==> src/rtl/ddr_cmd_decode.sv <==
// DDR4 command front-end: samples the command/address pins each clock and emits
// one-cycle command strobes plus the captured address, tracking CKE power states.
module ddr_cmd_decode #(
  parameter int ADDR_W = 17,
  parameter int BG_W   = 2,
  parameter int BA_W   = 2
) (
  input  logic              clk,
  input  logic              rst,
  input  logic              cke,
  input  logic              cs_n,
  input  logic              act_n,
  input  logic              ras_n,
  input  logic              cas_n,
  input  logic              we_n,
  input  logic [ADDR_W-1:0] a,
  input  logic [BG_W-1:0]   bg,
  input  logic [BA_W-1:0]   ba,
  output logic              act,
  output logic              rd,
  output logic              rda,
  output logic              wr,
  output logic              wra,
  output logic              pr,
  output logic              pra,
  output logic              refresh,  // REF strobe; "ref" is a reserved word
  output logic              srf,
  output logic              pd,
  output logic              pdx,
  output logic              ckeh,
  output logic              ckel,
  output logic              mrw,
  output logic              mrr,
  output logic              cfg,
  output logic [BG_W-1:0]   bg_q,
  output logic [BA_W-1:0]   ba_q,
  output logic [ADDR_W-1:0] addr_q,
  output logic              mpr_mode,
  output logic              cmd_err,
  output logic [1:0]        fsm_state
);

  typedef enum logic [1:0] {
    INIT    = 2'd0,
    NORMAL  = 2'd1,
    PDOWN   = 2'd2,
    SELFREF = 2'd3
  } state_t;

  state_t     state;
  logic       cke_q;
  logic       rise;
  logic       fall;
  logic       valid;
  logic       nop;
  logic [2:0] code;

  assign rise      = cke & ~cke_q;
  assign fall      = ~cke & cke_q;
  assign code      = {ras_n, cas_n, we_n};
  assign nop       = act_n & (code == 3'b111);
  assign valid     = ~cs_n & cke_q & (state == NORMAL);
  assign fsm_state = state;

  always_ff @(posedge clk or posedge rst) begin
    if (rst) begin
      state    <= INIT;
      cke_q    <= 1'b0;
      act      <= 1'b0;
      rd       <= 1'b0;
      rda      <= 1'b0;
      wr       <= 1'b0;
      wra      <= 1'b0;
      pr       <= 1'b0;
      pra      <= 1'b0;
      refresh  <= 1'b0;
      srf      <= 1'b0;
      pd       <= 1'b0;
      pdx      <= 1'b0;
      ckeh     <= 1'b0;
      ckel     <= 1'b0;
      mrw      <= 1'b0;
      mrr      <= 1'b0;
      cfg      <= 1'b0;
      cmd_err  <= 1'b0;
      mpr_mode <= 1'b0;
      bg_q     <= '0;
      ba_q     <= '0;
      addr_q   <= '0;
    end else begin
      cke_q   <= cke;
      act     <= 1'b0;
      rd      <= 1'b0;
      rda     <= 1'b0;
      wr      <= 1'b0;
      wra     <= 1'b0;
      pr      <= 1'b0;
      pra     <= 1'b0;
      refresh <= 1'b0;
      srf     <= 1'b0;
      pd      <= 1'b0;
      pdx     <= 1'b0;
      ckeh    <= 1'b0;
      ckel    <= 1'b0;
      mrw     <= 1'b0;
      mrr     <= 1'b0;
      cfg     <= 1'b0;
      cmd_err <= 1'b0;

      if (valid) begin
        bg_q   <= bg;
        ba_q   <= ba;
        addr_q <= a;
      end

      case (state)
        INIT: begin
          if (cke) state <= NORMAL;
        end
        NORMAL: begin
          if (fall) begin
            ckel <= 1'b1;
            if (valid && act_n && code == 3'b001) begin
              srf   <= 1'b1;
              state <= SELFREF;
            end else begin
              // Any real command caught by the CKE fall is dropped and flagged.
              pd      <= 1'b1;
              cmd_err <= valid & ~nop;
              state   <= PDOWN;
            end
          end else if (valid) begin
            if (!act_n) begin
              act <= 1'b1;
            end else begin
              case (code)
                3'b000: begin
                  mrw <= 1'b1;
                  if (bg == '0 && ba == BA_W'(3)) mpr_mode <= a[2];
                end
                3'b001: refresh <= 1'b1;
                3'b010: if (a[10]) pra <= 1'b1; else pr <= 1'b1;
                3'b011: cmd_err <= 1'b1;
                3'b100: if (a[10]) wra <= 1'b1; else wr <= 1'b1;
                3'b101: begin
                  if (mpr_mode)   mrr <= 1'b1;
                  else if (a[10]) rda <= 1'b1;
                  else            rd  <= 1'b1;
                end
                3'b110: cfg <= 1'b1;
                3'b111: ;
              endcase
            end
          end
        end
        PDOWN: begin
          cmd_err <= ~cs_n & ~nop;
          if (rise) begin
            pdx   <= 1'b1;
            ckeh  <= 1'b1;
            state <= NORMAL;
          end
        end
        SELFREF: begin
          cmd_err <= ~cs_n & ~nop;
          if (rise) begin
            ckeh  <= 1'b1;
            state <= NORMAL;
          end
        end
        default: state <= INIT;
      endcase
    end
  end

endmodule

==> config.mk <==
export PLATFORM = ihp-sg13g2
export DESIGN_NAME = ddr_cmd_decode
export DESIGN_NICKNAME = d
export VERILOG_FILES = /design/src/rtl/ddr_cmd_decode.sv
export SDC_FILE = /design/constraint.sdc
export NUM_CORES = 1
export LEC_CHECK = 0
export BUFFER_PORTS_ARGS = -buffer_cell sg13g2_buf_4
export CAP_MARGIN = 25
export CELL_PAD_IN_SITES_DETAIL_PLACEMENT = 1
export CELL_PAD_IN_SITES_GLOBAL_PLACEMENT = 1
export CORE_UTILIZATION = 39
export DETAILED_ROUTE_END_ITERATION = 8
export PLACE_DENSITY = 0.89
export SLEW_MARGIN = 10
export SYNTH_ARGS = -nofsm -noshare
export SYNTH_HDL_FRONTEND = slang
export SYNTH_SLANG_ARGS = --single-unit
==> constraint.sdc <==
create_clock -name clk -period 1.5 [get_ports clk]
set_clock_uncertainty 0.2 [all_clocks]
set_input_delay 0.15 -clock clk [delete_from_list [all_inputs] [get_ports clk]]
set_output_delay 0.15 -clock clk [all_outputs]
set_load 0.1 [all_outputs]
## Word level (Yosys, flattened, before mapping)

Index checks and enable logic that the tools add are counted.

- Bitwise logic cells: 12
- Multiplexer cells: 81
- Reductions and logical operators: 9
- Equality and inequality tests: 14

Operators by type and width:

| cell | count |
|---|---|
| $mux 1 | 76 |
| $eq 3x3->1 const B | 4 |
| $and 1x1->1 | 7 |
| $eq 2x2->1 const B | 3 |
| $eq 3x2->1 const B | 2 |
| $mux 2 | 3 |
| $pmux 2 s3 | 1 |
| $reduce_and 6->1 | 1 |
| $not 1->1 | 5 |
| $logic_not 2->1 | 2 |
| $ne 2x2->1 const B | 2 |
| $eq 3x1->1 const B | 1 |
| $logic_and 1x1->1 | 3 |
| $logic_not 3->1 | 1 |
| $reduce_and 3->1 | 1 |
| $eq 2x1->1 const B | 1 |
| $ne 2x1->1 const B | 1 |
| $pmux 1 s2 | 1 |
| $reduce_or 2->1 | 1 |

- Output and inout bits: 41
- Bits of input ports: 29
- Register bits: 42
- Word-level logic and storage cells: 139

## Logic depth before layout (Yosys ltp)

Gate-level depths: netlist of run 1.

- Depth after elaboration: 8
- Gate-level depth with buffers: 5
- Depth with buffers taken out: 4

## Worst setup path before layout of run 1

Ideal clock, no wire load.

- Kind: register to register
- Start: reg state[0] (netlist: fsm_state[0])
- End: reg rd
- Required time: 1156 ps
- Setup time: 144 ps
- Data arrival time: 1136 ps
- Period minus slack after synthesis: 1480 ps
- Slack: 20 ps
- Stages on the path, launching flop included: 6
- Cell sequence: dfrbpq_1 -> nand2b_2 -> nor2_2 -> buf_8 -> nand3_1 -> nor4_1

- Cells in the longest elaborated chain, start to end: 5

Ends and longest elaborated chain:

| item | line | RTL |
|---|---|---|
| start, declared | 50 | `state_t state;` |
| start signal, assigned | 67 | `state <= INIT;` |
| start signal, assigned | 118 | `if (cke) state <= NORMAL;` |
| start signal, assigned | 125 | `state <= SELFREF;` |
| $eq 2x1->1 * | 62, 116 |  |
| $and 1x1->1 | 62 | `assign valid = ~cs_n & cke_q & (state == NORMAL);` |
| $mux 1 | 132 | `end else if (valid) begin` |
| $mux 1 | 121 | `if (fall) begin` |
| $mux 1 * | 116 | `case (state)` |
| end signal, assigned | 70 | `rd <= 1'b0;` |
| end signal, assigned | 93 | `rd <= 1'b0;` |
| end signal, assigned | 148 | `else rd <= 1'b1;` |
| end, declared | 20 | `output logic rd,` |

Every way passes the cells marked *; elsewhere a longest branch is shown, timed or not.
A chain may end at the register's enable or synchronous reset.

## Worst setup path in the final report of run 1

- Start: in cs_n
- End: reg pr

- Cells in the longest elaborated chain, start to end: 6

Ends and longest elaborated chain:

| item | line | RTL |
|---|---|---|
| start, declared | 11 | `input logic cs_n,` |
| $not 1->1 | 62 |  |
| $and 1x1->1 (2 in a row) | 62 |  |
| $mux 1 | 132 |  |
| $mux 1 | 121 |  |
| $mux 1 | 116 |  |
| end signal, assigned | 74 | `pr <= 1'b0;` |
| end signal, assigned | 97 | `pr <= 1'b0;` |
| end signal, assigned | 142 | `3'b010: if (a[10]) pra <= 1'b1; else pr <= 1'b1;` |
| end, declared | 24 | `output logic pr,` |

No other way between the ends.

==> key figures, run 1 <==
Power
  – Design Power: 3.966 mW
  – Pwr dens: 853.4 nW/um^2
  – Maximum vdd drop: 0.006118 V
  – Lkg Pwr: 181.5 nW

STA
  – Pins over their fanout limit: 0
  – Final Hold Fails: 0
  – Slew Limit Headroom: 0.9084
  – Tmin final: 1445 ps
  – Hold WS: 119.0 ps
  – Crit share post-route: 0.9633
  – Final Max Slew Viols: 0
  – Worst slew pin tran: 229.6 ps
  – Achievable clock frequency: 0.6920 GHz
  – Final setup vio count: 0

Critical path
  – Worst Setup Start Kind: input pin
  – Worst-path maximum fanout: 5
  – CP endpoint kind: flop
  – Worst Path Arrival: 1320 ps
  – Critical Path RT: 1380 ps
  – Critical path class: input pin to flop

Final layout
  – Antenna diodes: 0
  – Share of cells above drive strength 1: 0.3613
  – # nets final: 263
  – Final core utilization: 0.6467
  – P&R area growth vs syn: 56.92%
  – Layout Cells excl Fill: 238

Place
  – HPWL Detailed: 5.323 mm
  – Placed cells: 191
  – GP Congestion: 0.5506
  – IO Port Bufs: 69

Floorplanning
  – I/O pin count: 70
  – Num tapcells: 0
  – Chip Height: 122.1 um
  – Die W: 122.1 um
  – Core area: 7185 sq um
  – Starting Density: 0.4121
  – Die area: 14,920 sq um
  – Site Rows: 22

Routing
  – Residual DRC: 0
  – Metal3 wire length: 3.083 mm
  – Post-route ant nets: 0
  – DR pass1 iterations: 4
  – Drt total wl: 6.864 mm
  – Via Count: 1,314
  – Mean number of vias per cell: 5.521
  – Top layer in use: Metal4
  – First-iteration detailed-routing DRC count: 101
  – WL/cell: 28.84 um
  – Metal2 Wirelength: 3.632 mm
  – Routed wl Metal4: 149 um

Flow run
  – Maxcap violations: 0

Yosys
  – Syn Inst Count: 118
  – Register bit count reported by yosys: 42
  – Distinct cells, synth: 23
  – Synthesized area per cell: 25.09 sq um
  – Mapped Nets: 147
  – Sequential area share after synthesis: 0.6949
  – Synth Cell Area: 2961 sq um
  – Warnings, synthesis: 1

GRT
  – Vias in the first global route: 1,459
  – Total gr overflow: 0
  – First-pass GRT wire length: 10.27 mm
  – Largest net degree at the start of global routing: 9
  – GRT Util Overall: 0.06601
  – Initial antenna violation count: 0

CTS
  – H-tree depth: 3
  – Max Root-Sink Buffers: 2
  – CTS tree: done
  – Inserted Clock Buffers: 9
  – Clock transition at the registers of the reported paths: 40 ps
  – CTS Root Cell: buf_4
  – Worst-Skew Late Latency: 230 ps
  – Sink Count: 42

Run status
  – Status: complete, no violations

Worst hold path
  – HP Class: input pin to asynchronous set/reset pin
-- cells in the mapped netlist, drive strengths merged --
master  instances  area share
dfrbpq         42        0.69
mux2           22        0.13
nand2b          8       0.026
nor2            7       0.018
nor3            7       0.021
inv             5      0.0092
nor2b           4       0.012
and2            3      0.0092
buf             3       0.013
nand2           3      0.0074
nand4           3       0.011
nor4            3       0.015
a21oi           2      0.0061
nand3           2      0.0061
a22oi           1      0.0037
o21ai           1      0.0031
or2             1      0.0031
or4             1      0.0049
-- worst max-delay path: stages --
cell and delay (ps):
dlygate4sd3_1 360, buf_4 80, nand2b_1 160, nor2_2 140, nand3_1 180, buf_1 110, nor4_1 130
-- power breakdown --
| part | switching, mW | internal, mW |
|---|---|---|
| clock network | 0.240 | 0.232 |
| logic | 1.07 | 0.468 |
| registers | 0.104 | 1.85 |
-- what timing repair did --
item,CTS,global route
gates resized for setup,0,0
hold buffers,28,0
endpoints found under the hold margin,40,0
endpoints found under the setup margin,0,14
setup buffers,0,4
-- sequential cells by signal, indices dropped and copies added, names as in the netlist, 2 cells and up --
| signal | cells |
|---|---|
| addr_q | 17 |
| ba_q | 2 |
| bg_q | 2 |
| fsm_state | 2 |
-- placed cells by master (no fill, tap or decap) --
master / netlist / routed
a21oi_1: 2 / 2
a22oi_1: 1 / 1
and2_1: 3 / 3
buf_1: 1 / 6
buf_2: 1 / 4
buf_4: 0 / 78
buf_8: 1 / 1
dfrbpq_1: 42 / 42
dlygate4sd3_1: 0 / 28
inv_1: 5 / 11
mux2_1: 22 / 22
nand2_1: 3 / 3
nand2b_1: 7 / 7
nand2b_2: 1 / 1
nand3_1: 2 / 2
nand4_1: 3 / 3
nor2_1: 6 / 6
nor2_2: 1 / 1
nor2b_1: 4 / 4
nor3_1: 7 / 7
nor4_1: 2 / 2
nor4_2: 1 / 1
o21ai_1: 1 / 1
or2_1: 1 / 1
or4_1: 1 / 1
-- cells by family (layout without fill, tap and decap cells) --
logic type             Yosys count  after routing  share of synthesized area
and+or+nand+nor                 42             42                     0.1348
buffers and inverters            8            128                    0.02267
muxes                           22             22                     0.1348
DFF                             42             42                     0.6949
AOI/OAI and AO/OA                4              4                    0.01286
-- worst paths after layout --
path,start,to,slack [ps],depth (start not counted)
setup / recovery,cs_n,pr$_DFF_PP0_,50,7
hold / removal,rst,addr_q[0]$_DFFE_PP0P_,120,2
setup reg to reg,cke_q$_DFF_PP0_,pr$_DFF_PP0_,190,5
hold reg to reg,addr_q[4]$_DFFE_PP0P_,addr_q[4]$_DFFE_PP0P_,130,1
max in group asynchronous,rst,ba_q[1]$_DFFE_PP0P_,700,3
min in group clk,addr_q[4]$_DFFE_PP0P_,addr_q[4]$_DFFE_PP0P_,130,1
-- layer usage --
layer / up-vias / track usage
Metal5: - / 0
Metal1: 676 / -
Metal2: 620 / 0.1654
Metal3: 18 / 0.1035
Metal4: 0 / 0.002560
-- final cells by class --
class,count,area [sq um]
Clock inverter,6,32.66
Fill cell,398,2538
Multi-Input combinational cell,68,836.4
Timing Repair Buffer,108,1562
Clock buffer,9,130.6
Sequential cell,42,2058
Inverter,5,27.22
-- metrics by stage --
step | TNS, ps | setup WS [ps] | area, sq um
2_1_floorplan | 0 | 19.58 | 2961
3_5_place_dp | 0 | 156.3 | 3997
4_1_cts | 0 | 32.51 | 4618
3_3_place_gp | 0 | 250.7 | 3997
5_1_grt | -31.22 | -22.41 | 4647
6_report | 0 | 54.99 | 4647
(Power assumes the default switching activity.)
==> inputs of run 2 (changes only) <==
- CORE_MARGIN: default -> 22
==> run 2 against run 1 <==
Via count grew 5.0%. Combinational power is essentially flat. Cell count is the same. Clock power grew 3%. Total power grew 0.90%. Largest cell class unchanged. Highest routed layer unchanged.
==> key figures, run 2 (same netlist as run 1, synthesis figures left out) <==
CTS
  – CTS Root Cell: buf_4
  – Max Root-Sink Buffers: 2 (unchanged)
  – Worst-Skew Late Latency: 220 ps (about the same)
  – Inserted Clock Buffers: 9 (unchanged)
  – Sink Count: 42 (unchanged)
  – H-tree depth: 3 (unchanged)
  – CTS tree: done
  – Clock transition at the registers of the reported paths: 40 ps (about the same)

Place
  – HPWL Detailed: 5.676 mm (+6.6%)
  – Dpl cell area: 3993 sq um (about the same)
  – IO Port Bufs: 69 (unchanged)
  – GP Congestion: 0.5516 (+0.18%)

Floorplanning
  – Starting Density: 0.4098 (-0.002277)
  – Die area: 17,200 sq um (+15%)
  – Site Rows: 22 (unchanged)
  – Die W: 131.1 um (+7.4%)
  – Chip Height: 131.1 um (+7.4%)
  – Core area: 7225 sq um (+0.56%)
  – Num tapcells: 0 (unchanged)
  – I/O pin count: 70 (unchanged)

Critical path
  – Worst-path maximum fanout: 8 (+3)
  – Worst Setup Start Kind: flop
  – Worst Path Arrival: 1340 ps (+20 ps)
  – Critical path class: flop to flop
  – CP endpoint kind: flop
  – Critical Path RT: 1410 ps (+30 ps)

STA
  – Crit share post-route: 0.9540 (-0.009292)
  – Hold WS: 27.98 ps (-91.07 ps)
  – Achievable clock frequency: 0.6988 GHz (+0.97%)
  – Tmin final: 1431 ps (-13.94 ps)
  – Worst slew pin tran: 256.1 ps (+26.51 ps)
  – TNS Setup: 0 ps (unchanged)
  – Pins over their fanout limit: 0 (unchanged)
  – Final Max Slew Viols: 0 (unchanged)
  – Slew Limit Headroom: 0.8978 (-0.01058)
  – Final setup vio count: 0 (unchanged)
  – RSZ-0062 raised after global routing: no
  – Final Hold Fails: 0 (unchanged)

Final layout
  – Final core utilization: 0.6426 (-0.004075)
  – Antenna diodes: 0 (unchanged)
  – Reg with most FFs: addr_q
  – Flip-flop count of the largest register after layout: 17 (unchanged)
  – Share of cells above drive strength 1: 0.3613 (unchanged)
  – Most frequent cells in the layout: buf_4, dfrbpq_1, dlygate4sd3_1, mux2_1, inv_1
  – Design area: 4643 sq um (about the same)
  – P&R area growth vs syn: 56.80% (about the same)
  – Most common cell after layout, fill and taps aside: buf_4
  – # nets final: 263 (unchanged)

GRT
  – First-pass GRT wire length: 12.45 mm (+21%)
  – Vias in the first global route: 1,481 (+1.5%)
  – Largest net degree at the start of global routing: 9 (unchanged)
  – Total gr overflow: 0 (unchanged)
  – GRT Util Overall: 0.06891 (+0.002893)
  – Initial antenna violation count: 0 (unchanged)

Routing
  – Via Count: 1,380 (+5.0%)
  – First-iteration detailed-routing DRC count: 56 (-45%)
  – Metal3 wire length: 3.077 mm (-0.19%)
  – Drt total wl: 8.380 mm (+22%)
  – DR pass1 iterations: 4 (unchanged)
  – Metal2 Wirelength: 5.159 mm (+42%)
  – Post-route ant nets: 0 (unchanged)
  – Residual DRC: 0 (unchanged)
  – Routed wl Metal4: 142 um (-4.7%)
  – Mean number of vias per cell: 5.798 (+5.0%)
  – WL/cell: 35.21 um (+22%)

Worst hold path
  – HP Class: input pin to asynchronous set/reset pin

Power
  – Share of power burned in the clock network: 0.121 (+0.002)
  – Sequential power share: 0.490 (-0.003)
  – Combinational share of power: 0.389 (about the same)
  – P_sw: 1.453 mW (+2.7%)
  – Maximum vdd drop: 0.003452 V (-44%)
  – Sw Share: 0.3630 (+0.006461)
  – Lkg Pwr: 181.6 nW (about the same)
  – Pwr dens: 861.8 nW/um^2 (+0.98%)
  – Int Pwr: 2.549 mW (-0.11%)

Flow run
  – Maxcap violations: 0 (unchanged)

Run status
  – Status: complete, no violations
run 2: what timing repair did:
| action | 4_1_cts | 5_1_grt |
|---|---|---|
| setup buffers | 0 | 2 |
| setup endpoints to repair | 0 | 7 |
| gates resized for setup | 0 | 0 |
| hold buffers | 28 | 0 |
| hold endpoints to repair | 40 | 0 |
run 2: area by class of cell:
type	count	area (sq um)
clock buffer	9	130.6
clock inverter	6	32.66
fill	419	2582
inverter	5	27.22
multi-input combinational	68	836.4
sequential	42	2058
timing repair buffer	108	1559
run 2: worst paths after layout:
path | slack [ps] | endpoint | depth (start not counted) | from
setup reg to reg | 70 | addr_q[5]$_DFFE_PP0P_ | 4 | fsm_state[1]$_DFFE_PP0P_
min in group clk | 120 | mrw$_DFF_PP0_ | 4 | cs_n
hold / removal | 30 | addr_q[6]$_DFFE_PP0P_ | 2 | rst
setup / recovery | 70 | addr_q[5]$_DFFE_PP0P_ | 4 | fsm_state[1]$_DFFE_PP0P_
max in group asynchronous | 620 | addr_q[9]$_DFFE_PP0P_ | 4 | rst
hold reg to reg | 120 | addr_q[12]$_DFFE_PP0P_ | 1 | addr_q[12]$_DFFE_PP0P_
run 2: power by group through the flow:
stage / logic (mW) / clock network (mW) / registers [mW]
6_report: 1.56 / 0.484 / 1.96
5_1_grt: 1.60 / 0.536 / 1.99
4_1_cts: 1.55 / 0.496 / 1.96
3_5_place_dp: 1.49 / 0 / 1.98
3_3_place_gp: 1.48 / 0 / 1.96
2_1_floorplan: 0.192 / 0 / 2.83
run 2: stage by stage:
stage	cells	setup WS (ps)	power (mW)
floorplan	118	19.58	3.018
global placement	193	206.1	3.441
detailed placement	193	141.4	3.470
CTS	236	92.92	4.000
global route	238	1.018	4.124
finish	238	68.93	4.001
run 2: layer usage:
metal,part of all wire,track usage,up-vias
Metal5,0,0,-
Metal2,0.62,0.1980,681
Metal3,0.37,0.09141,24
Metal4,0.017,0,0
Metal1,-,-,675
run 2: critical path, stage by stage, from the launching register on:
cell      delay, ps
dfrbpq_1        230
nand2b_2        180
nor2_2          190
buf_1           280
mux2_1          230
